--- src/rtl/muldiv_unit.sv ---
// muldiv_unit: iterative multiply/divide sequencer owning the HI/LO pair.
//
// Accepts MULT/MULTU/DIV/DIVU (32-cycle radix-2 shift-add multiply or
// restoring divide, then a 1-cycle sign fix-up) and MTHI/MTLO (written on
// the issuing edge). Results land in HI/LO at the end of the FIX cycle.
//
// Optional feature: define MULDIV_EARLY_OUT_EN to let a multiply leave CALC
// as soon as the remaining multiplier bits are all zero.
//
// Ports:
//   clk, rst_n    clock (rising edge), asynchronous active-low reset
//   start, op     issue strobe and opcode from EX
//                 (000 MULT, 001 MULTU, 010 DIV, 011 DIVU, 100 MTHI, 101 MTLO)
//   a, b          rs / rt operands
//   flush         aborts the in-flight op; suppresses a same-cycle issue
//   hilo_rd       MFHI/MFLO in EX this cycle
//   busy          computation in flight (CALC or FIX)
//   done          one-cycle pulse after HI/LO take a MULT/DIV result
//   stall         busy & (hilo_rd | start)
//   hi, lo        HI / LO registers
//   state_dbg     current FSM state (0 IDLE, 1 CALC, 2 FIX)
//
// Handshake: start/op/a/b form a request that is taken on a rising edge only
// when the unit is IDLE and flush is low; while busy the request is refused
// and stall tells EX to hold the instruction (and its operands) unchanged
// until busy drops.
module muldiv_unit #(
  parameter int WIDTH = 32
) (
  input  logic             clk,
  input  logic             rst_n,
  input  logic             start,
  input  logic [2:0]       op,
  input  logic [WIDTH-1:0] a,
  input  logic [WIDTH-1:0] b,
  input  logic             flush,
  input  logic             hilo_rd,
  output logic             busy,
  output logic             done,
  output logic             stall,
  output logic [WIDTH-1:0] hi,
  output logic [WIDTH-1:0] lo,
  output logic [1:0]       state_dbg
);

  typedef enum logic [1:0] {
    S_IDLE = 2'd0,
    S_CALC = 2'd1,
    S_FIX  = 2'd2
  } state_t;

  state_t             state;
  logic [4:0]         cnt;
  logic [WIDTH-1:0]   opnd;      // multiplicand or divisor magnitude
  logic [2*WIDTH-1:0] acc;       // {product hi, multiplier} or {remainder, quotient}
  logic               is_div;
  logic               a_neg;     // signed op with negative rs
  logic               b_neg;     // signed op with negative rt
  logic               div_zero;

  logic               sgn_op;
  logic [WIDTH-1:0]   a_mag;
  logic [WIDTH-1:0]   b_mag;
  logic [WIDTH:0]     mul_sum;
  logic [2*WIDTH-1:0] mul_next;
  logic [WIDTH:0]     div_sh;
  logic [WIDTH+1:0]   div_diff;
  logic [2*WIDTH-1:0] div_next;
  logic [2*WIDTH-1:0] acc_next;
  logic               early_out;
  logic [2*WIDTH-1:0] prod;
  logic [WIDTH-1:0]   quo;
  logic [WIDTH-1:0]   rem;
  logic [WIDTH-1:0]   res_hi;
  logic [WIDTH-1:0]   res_lo;

  assign busy      = (state != S_IDLE);
  assign stall     = busy & (hilo_rd | start);
  assign state_dbg = state;

  // Operand magnitudes: op[0]=0 selects the signed variants.
  always_comb begin
    sgn_op = ~op[0];
    a_mag  = (sgn_op & a[WIDTH-1]) ? -a : a;
    b_mag  = (sgn_op & b[WIDTH-1]) ? -b : b;
  end

  // One iteration of multiply or divide, plus the optional early exit.
  always_comb begin
    mul_sum  = {1'b0, acc[2*WIDTH-1:WIDTH]} + (acc[0] ? {1'b0, opnd} : '0);
    mul_next = {mul_sum, acc[WIDTH-1:1]};
    // Trial subtract on the upper WIDTH+1 bits after the left shift.
    div_sh   = acc[2*WIDTH-1:WIDTH-1];
    div_diff = {1'b0, div_sh} - {2'b00, opnd};
    if (!div_diff[WIDTH+1]) begin
      div_next = {div_diff[WIDTH-1:0], acc[WIDTH-2:0], 1'b1};
    end else begin
      div_next = {div_sh[WIDTH-1:0], acc[WIDTH-2:0], 1'b0};
    end
    acc_next  = is_div ? div_next : mul_next;
    early_out = 1'b0;
`ifdef MULDIV_EARLY_OUT_EN
    // After this step the low cnt bits still hold unconsumed multiplier bits.
    early_out = !is_div && (cnt != 5'd0) &&
                ((mul_next[WIDTH-1:0] & ~({WIDTH{1'b1}} << cnt)) == '0);
`endif
  end

  // Sign fix-up applied in FIX.
  always_comb begin
    prod = (a_neg ^ b_neg) ? -acc : acc;
    quo  = acc[WIDTH-1:0];
    rem  = acc[2*WIDTH-1:WIDTH];
    if (is_div) begin
      // Remainder follows the dividend sign; divide by zero forces all-ones.
      res_hi = a_neg ? -rem : rem;
      res_lo = div_zero ? '1 : ((a_neg ^ b_neg) ? -quo : quo);
    end else begin
      res_hi = prod[2*WIDTH-1:WIDTH];
      res_lo = prod[WIDTH-1:0];
    end
  end

  always_ff @(posedge clk or negedge rst_n) begin
    if (!rst_n) begin
      state    <= S_IDLE;
      cnt      <= 5'd0;
      opnd     <= '0;
      acc      <= '0;
      is_div   <= 1'b0;
      a_neg    <= 1'b0;
      b_neg    <= 1'b0;
      div_zero <= 1'b0;
      hi       <= '0;
      lo       <= '0;
      done     <= 1'b0;
    end else begin
      done <= 1'b0;
      case (state)
        S_IDLE: begin
          if (start && !flush) begin
            case (op)
              3'b000, 3'b001, 3'b010, 3'b011: begin
                is_div   <= op[1];
                opnd     <= op[1] ? b_mag : a_mag;
                acc      <= op[1] ? {{WIDTH{1'b0}}, a_mag} : {{WIDTH{1'b0}}, b_mag};
                a_neg    <= sgn_op & a[WIDTH-1];
                b_neg    <= sgn_op & b[WIDTH-1];
                div_zero <= op[1] & (b == '0);
                cnt      <= 5'd31;
                state    <= S_CALC;
              end
              3'b100:  hi <= a;
              3'b101:  lo <= a;
              default: ;
            endcase
          end
        end
        S_CALC: begin
          if (flush) begin
            state <= S_IDLE;
          end else if (early_out) begin
            acc   <= acc_next >> cnt;
            state <= S_FIX;
          end else begin
            acc <= acc_next;
            cnt <= cnt - 5'd1;
            if (cnt == 5'd0) state <= S_FIX;
          end
        end
        S_FIX: begin
          if (!flush) begin
            hi   <= res_hi;
            lo   <= res_lo;
            done <= 1'b1;
          end
          state <= S_IDLE;
        end
        default: state <= S_IDLE;
      endcase
    end
  end

endmodule

--- config.mk ---
export PLATFORM = ihp-sg13g2
export DESIGN_NAME = muldiv_unit
export DESIGN_NICKNAME = d
export VERILOG_FILES = /design/src/rtl/muldiv_unit.sv
export SDC_FILE = /design/constraint.sdc
export NUM_CORES = 1
export LEC_CHECK = 0
export BUFFER_PORTS_ARGS = -buffer_cell sg13g2_buf_4
export CORE_MARGIN = 24
export CORE_UTILIZATION = 63
export CTS_BUF_LIST = sg13g2_buf_8
export CTS_CLUSTER_SIZE = 5
export DETAILED_ROUTE_END_ITERATION = 10
export PLACE_DENSITY = 0.92
export SYNTH_ARGS = -nofsm -noshare
export SYNTH_HDL_FRONTEND = slang
export SYNTH_SLANG_ARGS = --single-unit
--- constraint.sdc ---
create_clock -name clk -period 3.37 [get_ports clk]
set_input_delay 0.1685 -clock clk [delete_from_list [all_inputs] [get_ports clk]]
set_output_delay 0.1685 -clock clk [all_outputs]
set_load 0.05 [all_outputs]
---- After elaboration in Yosys (flattened, before gate mapping) ----
Cells that the tools add are included.
storage, ports and cells
  logic and storage cells ................. 91
  output and inout bits ................... 69
  register bits after elaboration ......... 172
  input port bits ......................... 72
operators by class
  bitwise logic cells ..................... 7
  multiplexer cells ....................... 36
  reductions and logical operators ........ 15
  eq/ne operators ......................... 14
  add/sub/neg operators ................... 8
operator list
  kind                   number
  $mux W32               16
  $mux W64               6
  $neg A32 Y32           4
  $pmux W32 S2           2
  $pmux W64 S2           1
  $neg A64 Y64           1
  $sub A33 B32 Y34       1
  $add A32 B32 Y33       1
  $logic_not A32 Y1      1
  $mux W5                3
  $reduce_and A4 Y1      3
  $pmux W5 S2            1
  $mux W2                4
  $eq A3 B2 Y1 const B   2
  $eq A3 B3 Y1 const B   2
  $ne A2 B1 Y1 const B   3
  $ne A2 B2 Y1 const B   3
  $reduce_and A3 Y1      2
  $reduce_bool A2 Y1     3
  $logic_not A5 Y1       1
  $sub A5 B1 Y5 const B  1
  $and A1 B1 Y1          4
  $pmux W2 S2            1
  $reduce_or A4 Y1       1
  12 further kinds       13

---- Longest topological paths before layout ----
Gate-level depths: netlist of the first run.
  word-level depth ........................ 7
  gate-level depth with buffers ........... 22

---- Worst setup path before layout of the first run ----
Ideal clock, no wire load.
  kind .................................... in2reg
  start point ............................. input port a[2]
  end point ............................... register acc[31]
  setup slack ............................. 0.891 ns
  stages on the path ...................... 19
  arrival time ............................ 2.340 ns
  required time ........................... 3.231 ns
  path buffers ............................ 5
  cell sequence ........................... buf_8 -> or4_1 -> buf_4 -> nor4_2 -> nand4_1 -> nand2b_2 -> or4_1 -> buf_4 -> nor3_2 -> nand3_1 -> or2_1 -> buf_4 -> or4_1 -> buf_4 -> nor3_2 -> a21oi_1 -> nand2b_2 -> mux2_1 -> a221oi_1
between the ends
  longest elaborated chain between the ends .. 6
RTL lines
  element               RTL line  source
  from (decl)           34        input logic [WIDTH-1:0] a,
  $neg A32 Y32          84        a_mag = (sgn_op & a[WIDTH-1]) ? -a : a;
  $mux W32              84
  $mux W32              146       acc <= op[1] ? {{WIDTH{1'b0}}, a_mag} : {{WIDTH{1'b0}}, b_mag};
  $mux W64              142       case (op)
  $mux W64              141       if (start && !flush) begin
  $pmux W64 S2          139       case (state)
  to (signal assigned)  146
  to (signal assigned)  163       acc <= acc_next >> cnt;
  to (signal assigned)  166       acc <= acc_next;
  to (decl)             55        logic [2*WIDTH-1:0] acc;
No other way between the ends. The select of a mux whose other input is x is not followed.
A chain may end at the register's enable or synchronous reset.

---- Worst setup path after layout of the first run ----
  start point ............................. register acc[0]
  end point ............................... register acc[60]
between the ends
  longest elaborated chain between the ends .. 5
RTL lines
  element           RTL line  source
  $mux W32          90        mul_sum = {1'b0, acc[2*WIDTH-1:WIDTH]} + (acc[0] ? {1'b0, opnd} : '0);
  $add A32 B32 Y33  90
  $mux W64          100       acc_next = is_div ? div_next : mul_next;
  $mux W64          160       if (flush) begin
  $pmux W64 S2      139
No other way between the ends. The select of a mux whose other input is x is not followed.

==> insert_results.sql, run 1 <==
INSERT INTO impl_metrics (metric_group, metric, value, unit) VALUES
('run_status', 'status', 'complete, but fails checks', ''),
('run_status', 'failing_checks', 'fanout limit', ''),
('placed_design', 'routabilityCongestion', '0.551', ''),
('synthesis', 'synth_commonest_cells', '264 x buf_1, 227 x o21ai_1, 225 x a21oi_1', ''),
('clock_network', 'cts-root-to-sink-buffers', '3', ''),
('clock_network', 'cts_clk_pin_slew_worst_paths', '0.03', 'ns'),
('clock_network', 'clock_sink_total', '172', ''),
('flow_run', 'cap_viol_max_count', '0', ''),
('power_and_ir_drop', 'power_density', '345', 'mW/mm2'),
('clock_network', 'tritoncts', 'done', ''),
('synthesis', 'synth.yosys.warnings', '1', ''),
('floorplan', 'die_y', '262', 'um'),
('synthesis', 'synth.area.top_cells', 'dfrbpq_1 29%, xnor2_1 7.9%, o21ai_1 7.1%, a21oi_1 7.1%, buf_1 6.6%', ''),
('floorplan', 'tap-cell-count', '0', ''),
('sta', 'maxSlewViolCount', '0', ''),
('synthesis', 'postSynthAreaPerCell', '12.8', 'um2'),
('floorplan', 'die-area', '0.0688', 'mm2'),
('finish', 'nets', '2454', ''),
('floorplan', 'die-width', '262', 'um'),
('finish', 'layout-area-overhead-vs-synth', '8.81', '%'),
('route', 'first_iter_violations', '2354', ''),
('worst_setup_path', 'slowest_stage', 'dfrbpq_1', ''),
('sta', 'aggregate_negative_setup_slack', '0', 'ns'),
('floorplan', 'initial_utilization', '0.638', ''),
('sta', 'rsz0062_at_grt', 'no', ''),
('sta', 'slew-limit-headroom', '0.696', ''),
('synthesis', 'netlist_instances', '2267', ''),
('worst_setup_path', 'worstSetupEndpoint', 'acc[60]', ''),
('synthesis', 'postSynthNetCount', '2339', ''),
('synthesis', 'synth.cell_area', '0.0289', 'mm2'),
('worst_setup_path', 'reg2reg_slack', '0.28', 'ns'),
('sta', 'worst_slew_pin_slew', '0.762', 'ns'),
('worst_setup_path', 'reg2reg_depth', '17', ''),
('floorplan', 'placementRows', '56', ''),
('worst_setup_path', 'cp_num_buf_inv', '3', ''),
('route', 'ant_nets', '0', ''),
('min_path', 'holdCritPathClass', 'in2async', ''),
('sta', 'final.period_utilization', '0.916', ''),
('route', 'drt-vias-per-instance', '7.60', ''),
('synthesis', 'synth.yosys.seq_area_share', '0.291', ''),
('clock_network', 'clockRootBuffer', 'buf_8', ''),
('finish', 'finish.instance_area', '0.0315', 'mm2'),
('worst_setup_path', 'worst_ep_required_time', '3.56', 'ns'),
('placed_design', 'place.detailed.hpwl', '61.8', 'mm'),
('worst_setup_path', 'max_stage_delay', '0.25', 'ns'),
('floorplan', 'io_pins', '141', ''),
('finish', 'insertedDiodeCount', '0', ''),
('worst_setup_path', 'reg2reg_to', 'acc[60]', ''),
('sta', 'max_freq', '0.324', 'GHz'),
('power_and_ir_drop', 'leakagePower', '1100', 'nW'),
('sta', 'drv_fanout', '1', ''),
('sta', 'clock_skew', '0.0145', 'ns'),
('worst_setup_path', 'path_delay_family', 'compound AO/OA/AOI/OAI gates', ''),
('worst_setup_path', 'setup.worst_path.start_class', 'register', ''),
('synthesis', 'dominantRegCellSynth', 'dfrbpq_1', ''),
('sta', 'timing.final.crit_period', '3.09', 'ns'),
('route', 'drc_errors', '0', ''),
('synthesis', 'synth.largest_area_cell', 'dfrbpq_1', ''),
('finish', 'post_route_cells_drive_above_1_share', '0.0861', ''),
('route', 'wl_per_cell', '33.0', 'um'),
('global_routing', 'first_pass_grt_wire_length', '120', 'mm'),
('global_routing', 'largest_net_degree_at_the_start_of_global_routing', '17', ''),
('global_routing', 'antenna_found_initial', '0', ''),
('global_routing', 'grt-ovfl-total', '0', ''),
('placed_design', 'placedCellCount', '2330', ''),
('sta', 'finalSetupViolCount', '0', ''),
('power_and_ir_drop', 'max-vdd-ir-drop', '9.32', 'mV'),
('worst_setup_path', 'crit_path_max_fanout', '8', ''),
('worst_setup_path', 'cp.depth', '17', ''),
('placed_design', 'placedInstanceArea', '0.0302', 'mm2'),
('global_routing', 'globalRouteTotalUtil', '0.148', '');
## how the worst min path moves through the flow
stage               to  cells past startpoint
2_1_floorplan    a_neg                      0
3_3_place_gp   opnd[3]                      2
3_5_place_dp   opnd[3]                      2
4_1_cts           done                      1
5_1_grt           done                      1
6_report          done                      1
## routing by layer
layer,vias to the layer above,share of wire,routed length (um),global-route usage
Metal5,-,0.0067,533,0.000902
Metal4,82,0.17,13200,0.0294
Metal3,1785,0.40,31700,0.208
Metal2,8239,0.43,33600,0.374
Metal1,8066,-,-,-
## stage by stage
stage	setup WS (ns)	hold slack, ns	util	power [mW]
finish	0.283	0.0589	0.694	10.9
floorplan	0.891	0.266	-	7.68
detailed placement	0.370	0.275	0.667	8.88
CTS	0.319	0.0300	0.694	10.7
global route	0.0982	0.0205	0.694	11.4
global placement	0.543	0.270	0.667	8.67
## area by class of cell
class | instances | area, um2
multi-input combinational | 1696 | 17600
fill | 2019 | 13800
sequential | 172 | 8430
timing repair buffer | 374 | 3730
clock buffer | 49 | 1160
inverter | 89 | 484
clock inverter | 12 | 65.3
## cell families (layout without fill, tap and decap cells)
| group | count (synthesis) | after routing | share of synthesized area |
|---|---|---|---|
| simple gates | 758 | 758 | 0.225 |
| flops | 172 | 172 | 0.291 |
| xor+xnor | 226 | 226 | 0.113 |
| compound gates | 639 | 639 | 0.224 |
| buf+inv | 399 | 524 | 0.0999 |
| mux | 73 | 73 | 0.0458 |
## registers in the layout (all words and copies together) (netlist names)
register / cells
div_zero: 1
hi: 32
acc: 64
lo: 32
cnt: 5
is_div: 1
b_neg: 1
state_dbg: 2
a_neg: 1
opnd: 32
done: 1
## cells in the final DEF, fill, tap and decap left out, types with 12 or more instances in the layout
master,netlist,final
buf_1,264,232
o21ai_1,227,227
a21oi_1,225,225
nor2_1,201,201
nand2_1,198,198
dfrbpq_1,172,172
xnor2_1,157,157
buf_4,8,140
inv_1,89,101
mux2_1,73,73
a221oi_1,72,72
xor2_1,69,69
nor3_1,68,68
a22oi_1,65,65
nand3_1,51,51
a21o_1,49,49
buf_8,2,49
nand2b_1,47,47
nor2b_1,38,38
and2_1,36,36
nand4_1,28,28
or2_1,24,24
nor4_1,16,16
nand3b_1,12,12
## power breakdown
part	switching (mW)	internal [mW]
logic	3.17	1.95
clock network	0.664	1.08
registers	0.483	3.52
total	4.32	6.54
Note: power is estimated with default switching activity, not from simulation.
==> run 2: changes to the inputs <==
- CORE_MARGIN: 24 -> 25
==> run 2 against run 1 <==
Net effect: the run still ends with fanout limit unresolved; first-iteration DRC count shrank 23%; final cell count rose by 0.25%; sequential power is essentially flat; critical path depth is 1 higher; clock skew shrank 0.0030 ns; routed wire length is 2.2% lower; sequential cell count is the same; clock power about the same; combinational power fell by 0.8%; via count shrank 0.95%; worst setup slack got worse by 0.085 ns; non-clock buffer count is 6 higher.
==> insert_results.sql, run 2 (synthesis results as in run 1) <==
INSERT INTO impl_metrics (metric_group, metric, value, unit) VALUES
('route', 'drc_errors', '0', ''),
('finish', 'mostFrequentLayoutCell', 'buf_1', ''),
('floorplan', 'placementRows', '56', ''),
('global_routing', 'largest_net_degree_at_the_start_of_global_routing', '17', ''),
('finish', 'insertedDiodeCount', '0', ''),
('floorplan', 'io_pins', '141', ''),
('route', 'total_length_of_routed_metal4_wires', '10.4', 'mm'),
('floorplan', 'core-area', '0.0452', 'mm2'),
('route', 'drt-vias-per-instance', '7.51', ''),
('clock_network', 'cts_stage_hold_buffer_count', '0', ''),
('power_and_ir_drop', 'power_density', '344', 'mW/mm2'),
('global_routing', 'number_of_global_route_vias_before_repair', '16400', ''),
('clock_network', 'clockRootBuffer', 'buf_8', ''),
('sta', 'final_hold_viol_count', '0', ''),
('global_routing', 'grt-ovfl-total', '0', ''),
('sta', 'drv_fanout', '1', ''),
('route', 'detailroute.via_count', '18000', ''),
('power_and_ir_drop', 'max-vdd-ir-drop', '5.39', 'mV'),
('finish', 'layout-area-overhead-vs-synth', '8.98', '%'),
('global_routing', 'first_pass_grt_wire_length', '117', 'mm'),
('clock_network', 'cts.htree.levels', '5', ''),
('route', 'first_iter_violations', '1821', ''),
('sta', 'worst_slew_pin_slew', '0.510', 'ns'),
('run_status', 'status', 'complete, but fails checks', ''),
('route', 'wirelength_metal2', '34.4', 'mm'),
('clock_network', 'clock_latency', '0.31', 'ns'),
('finish', 'largest_reg_flops', '64', ''),
('route', 'dr.pass1.iters', '5', ''),
('global_routing', 'globalRouteTotalUtil', '0.143', ''),
('placed_design', 'routabilityCongestion', '0.561', ''),
('finish', 'nFillCells', '2009', ''),
('route', 'wl_per_cell', '32.2', 'um'),
('route', 'routed-wl-metal3', '32.2', 'mm'),
('placed_design', 'buffers_added_on_ports', '140', ''),
('sta', 'timing.final.crit_period', '3.17', 'ns'),
('worst_setup_path', 'worst-endpoint-arrival', '3.34', 'ns'),
('clock_network', 'cts.repair_timing.setup_buffer_count', '0', ''),
('sta', 'aggregate_negative_setup_slack', '0', 'ns'),
('sta', 'slew-limit-headroom', '0.797', ''),
('sta', 'maxSlewViolCount', '0', ''),
('finish', 'post_route_cells_drive_above_1_share', '0.0867', ''),
('finish', 'nets', '2460', ''),
('route', 'wirelength', '77.3', 'mm'),
('finish', 'mostFrequentLayoutCells', '236 x buf_1, 227 x o21ai_1, 225 x a21oi_1', ''),
('floorplan', 'die_y', '264', 'um'),
('worst_setup_path', 'cp-end-kind', 'register', ''),
('min_path', 'holdCritPathClass', 'in2async', ''),
('placed_design', 'preCtsSetupSlack', '0.340', 'ns'),
('flow_run', 'cap_viol_max_count', '0', ''),
('power_and_ir_drop', 'leakagePower', '1090', 'nW'),
('sta', 'rsz0062_at_grt', 'no', ''),
('worst_setup_path', 'setup.worst_path.start_class', 'register', ''),
('global_routing', 'antenna_found_initial', '0', ''),
('finish', 'largest-register', 'acc', ''),
('sta', 'max_freq', '0.315', 'GHz'),
('floorplan', 'tap-cell-count', '0', ''),
('clock_network', 'tritoncts', 'done', ''),
('worst_setup_path', 'crit_path_max_fanout', '8', ''),
('route', 'ant_nets', '0', ''),
('worst_setup_path', 'worst_ep_required_time', '3.53', 'ns'),
('floorplan', 'initial_utilization', '0.640', ''),
('sta', 'final.period_utilization', '0.941', ''),
('clock_network', 'cts-root-to-sink-buffers', '3', ''),
('clock_network', 'cts_clk_pin_slew_worst_paths', '0.03', 'ns'),
('worst_setup_path', 'worstSetupPathType', 'reg2reg', ''),
('clock_network', 'cts_inserted_buffers', '49', ''),
('sta', 'finalSetupViolCount', '0', ''),
('placed_design', 'place.detailed.hpwl', '61.1', 'mm'),
('clock_network', 'clock_sink_total', '172', ''),
('sta', 'setup_ws', '0.197', 'ns'),
('sta', 'clock_skew', '0.0115', 'ns'),
('floorplan', 'die-width', '264', 'um'),
('run_status', 'failing_checks', 'fanout limit', ''),
('floorplan', 'die-area', '0.0698', 'mm2');
[run 2: critical path, stage by stage, from the launching register on]
cell      delay, ns
dfrbpq_1       0.25
buf_1          0.18
buf_1          0.20
buf_2          0.17
buf_1          0.16
a21oi_1        0.10
nor4_1         0.20
o21ai_1        0.13
a21oi_1        0.12
o21ai_1        0.12
a221oi_1       0.26
nor4_1         0.12
nor3_1         0.19
a221oi_1       0.12
nor3_1         0.19
a21o_1         0.15
a22oi_1        0.08
o21ai_1        0.14
nand4_1        0.15
[run 2: through the flow]
step                      total power [mW]  hold WS [ns]   util  instance area [um2]  instances
after floorplan                       7.68         0.266      -                28900       2267
after global placement                8.65         0.273  0.670                30300       2337
after detailed placement              8.85         0.280  0.670                30300       2337
after CTS                             10.6        0.0750  0.697                31500       2398
after global routing                  11.3        0.0708  0.697                31500       2398
final                                 10.8        0.0937  0.697                31500       2398
[run 2: worst paths after layout]
check | from | slack [ns] | depth (start not counted) | endpoint
hold / removal | rst_n | 0.09 | 1 | acc[19]
hold reg to reg | hi[13] | 0.29 | 2 | hi[13]
max in group asynchronous | rst_n | 2.47 | 4 | acc[48]
setup reg to reg | acc[0] | 0.20 | 18 | acc[62]
min in group clk | a[3] | 0.13 | 3 | hi[3]
setup / recovery | acc[0] | 0.20 | 18 | acc[62]
[run 2: report_power, final]
| group | total (mW) | internal (mW) | switching, mW |
|---|---|---|---|
| registers | 4.01 | 3.52 | 0.489 |
| clock network | 1.75 | 1.08 | 0.677 |
| logic | 5.08 | 1.96 | 3.13 |
[run 2: routing by layer]
metal,share of wire,global-route usage
Metal2,0.45,0.355
Metal3,0.42,0.209
Metal5,0.0031,0
Metal4,0.13,0.0266
[run 2: repair_timing]
| item | in CTS | in global routing |
|---|---|---|
| endpoints found under the hold margin | 0 | 0 |
| resized for setup | 0 | 1 |
| endpoints found under the setup margin | 0 | 1 |
[run 2: final cells by class]
cell class	count	area (um2)	share of cell area
multi-input combinational	1696	17600	0.559
sequential	172	8430	0.267
timing repair buffer	380	3780	0.120
clock buffer	49	1160	0.0367
inverter	89	484	0.0154
clock inverter	12	65.3	0.00207
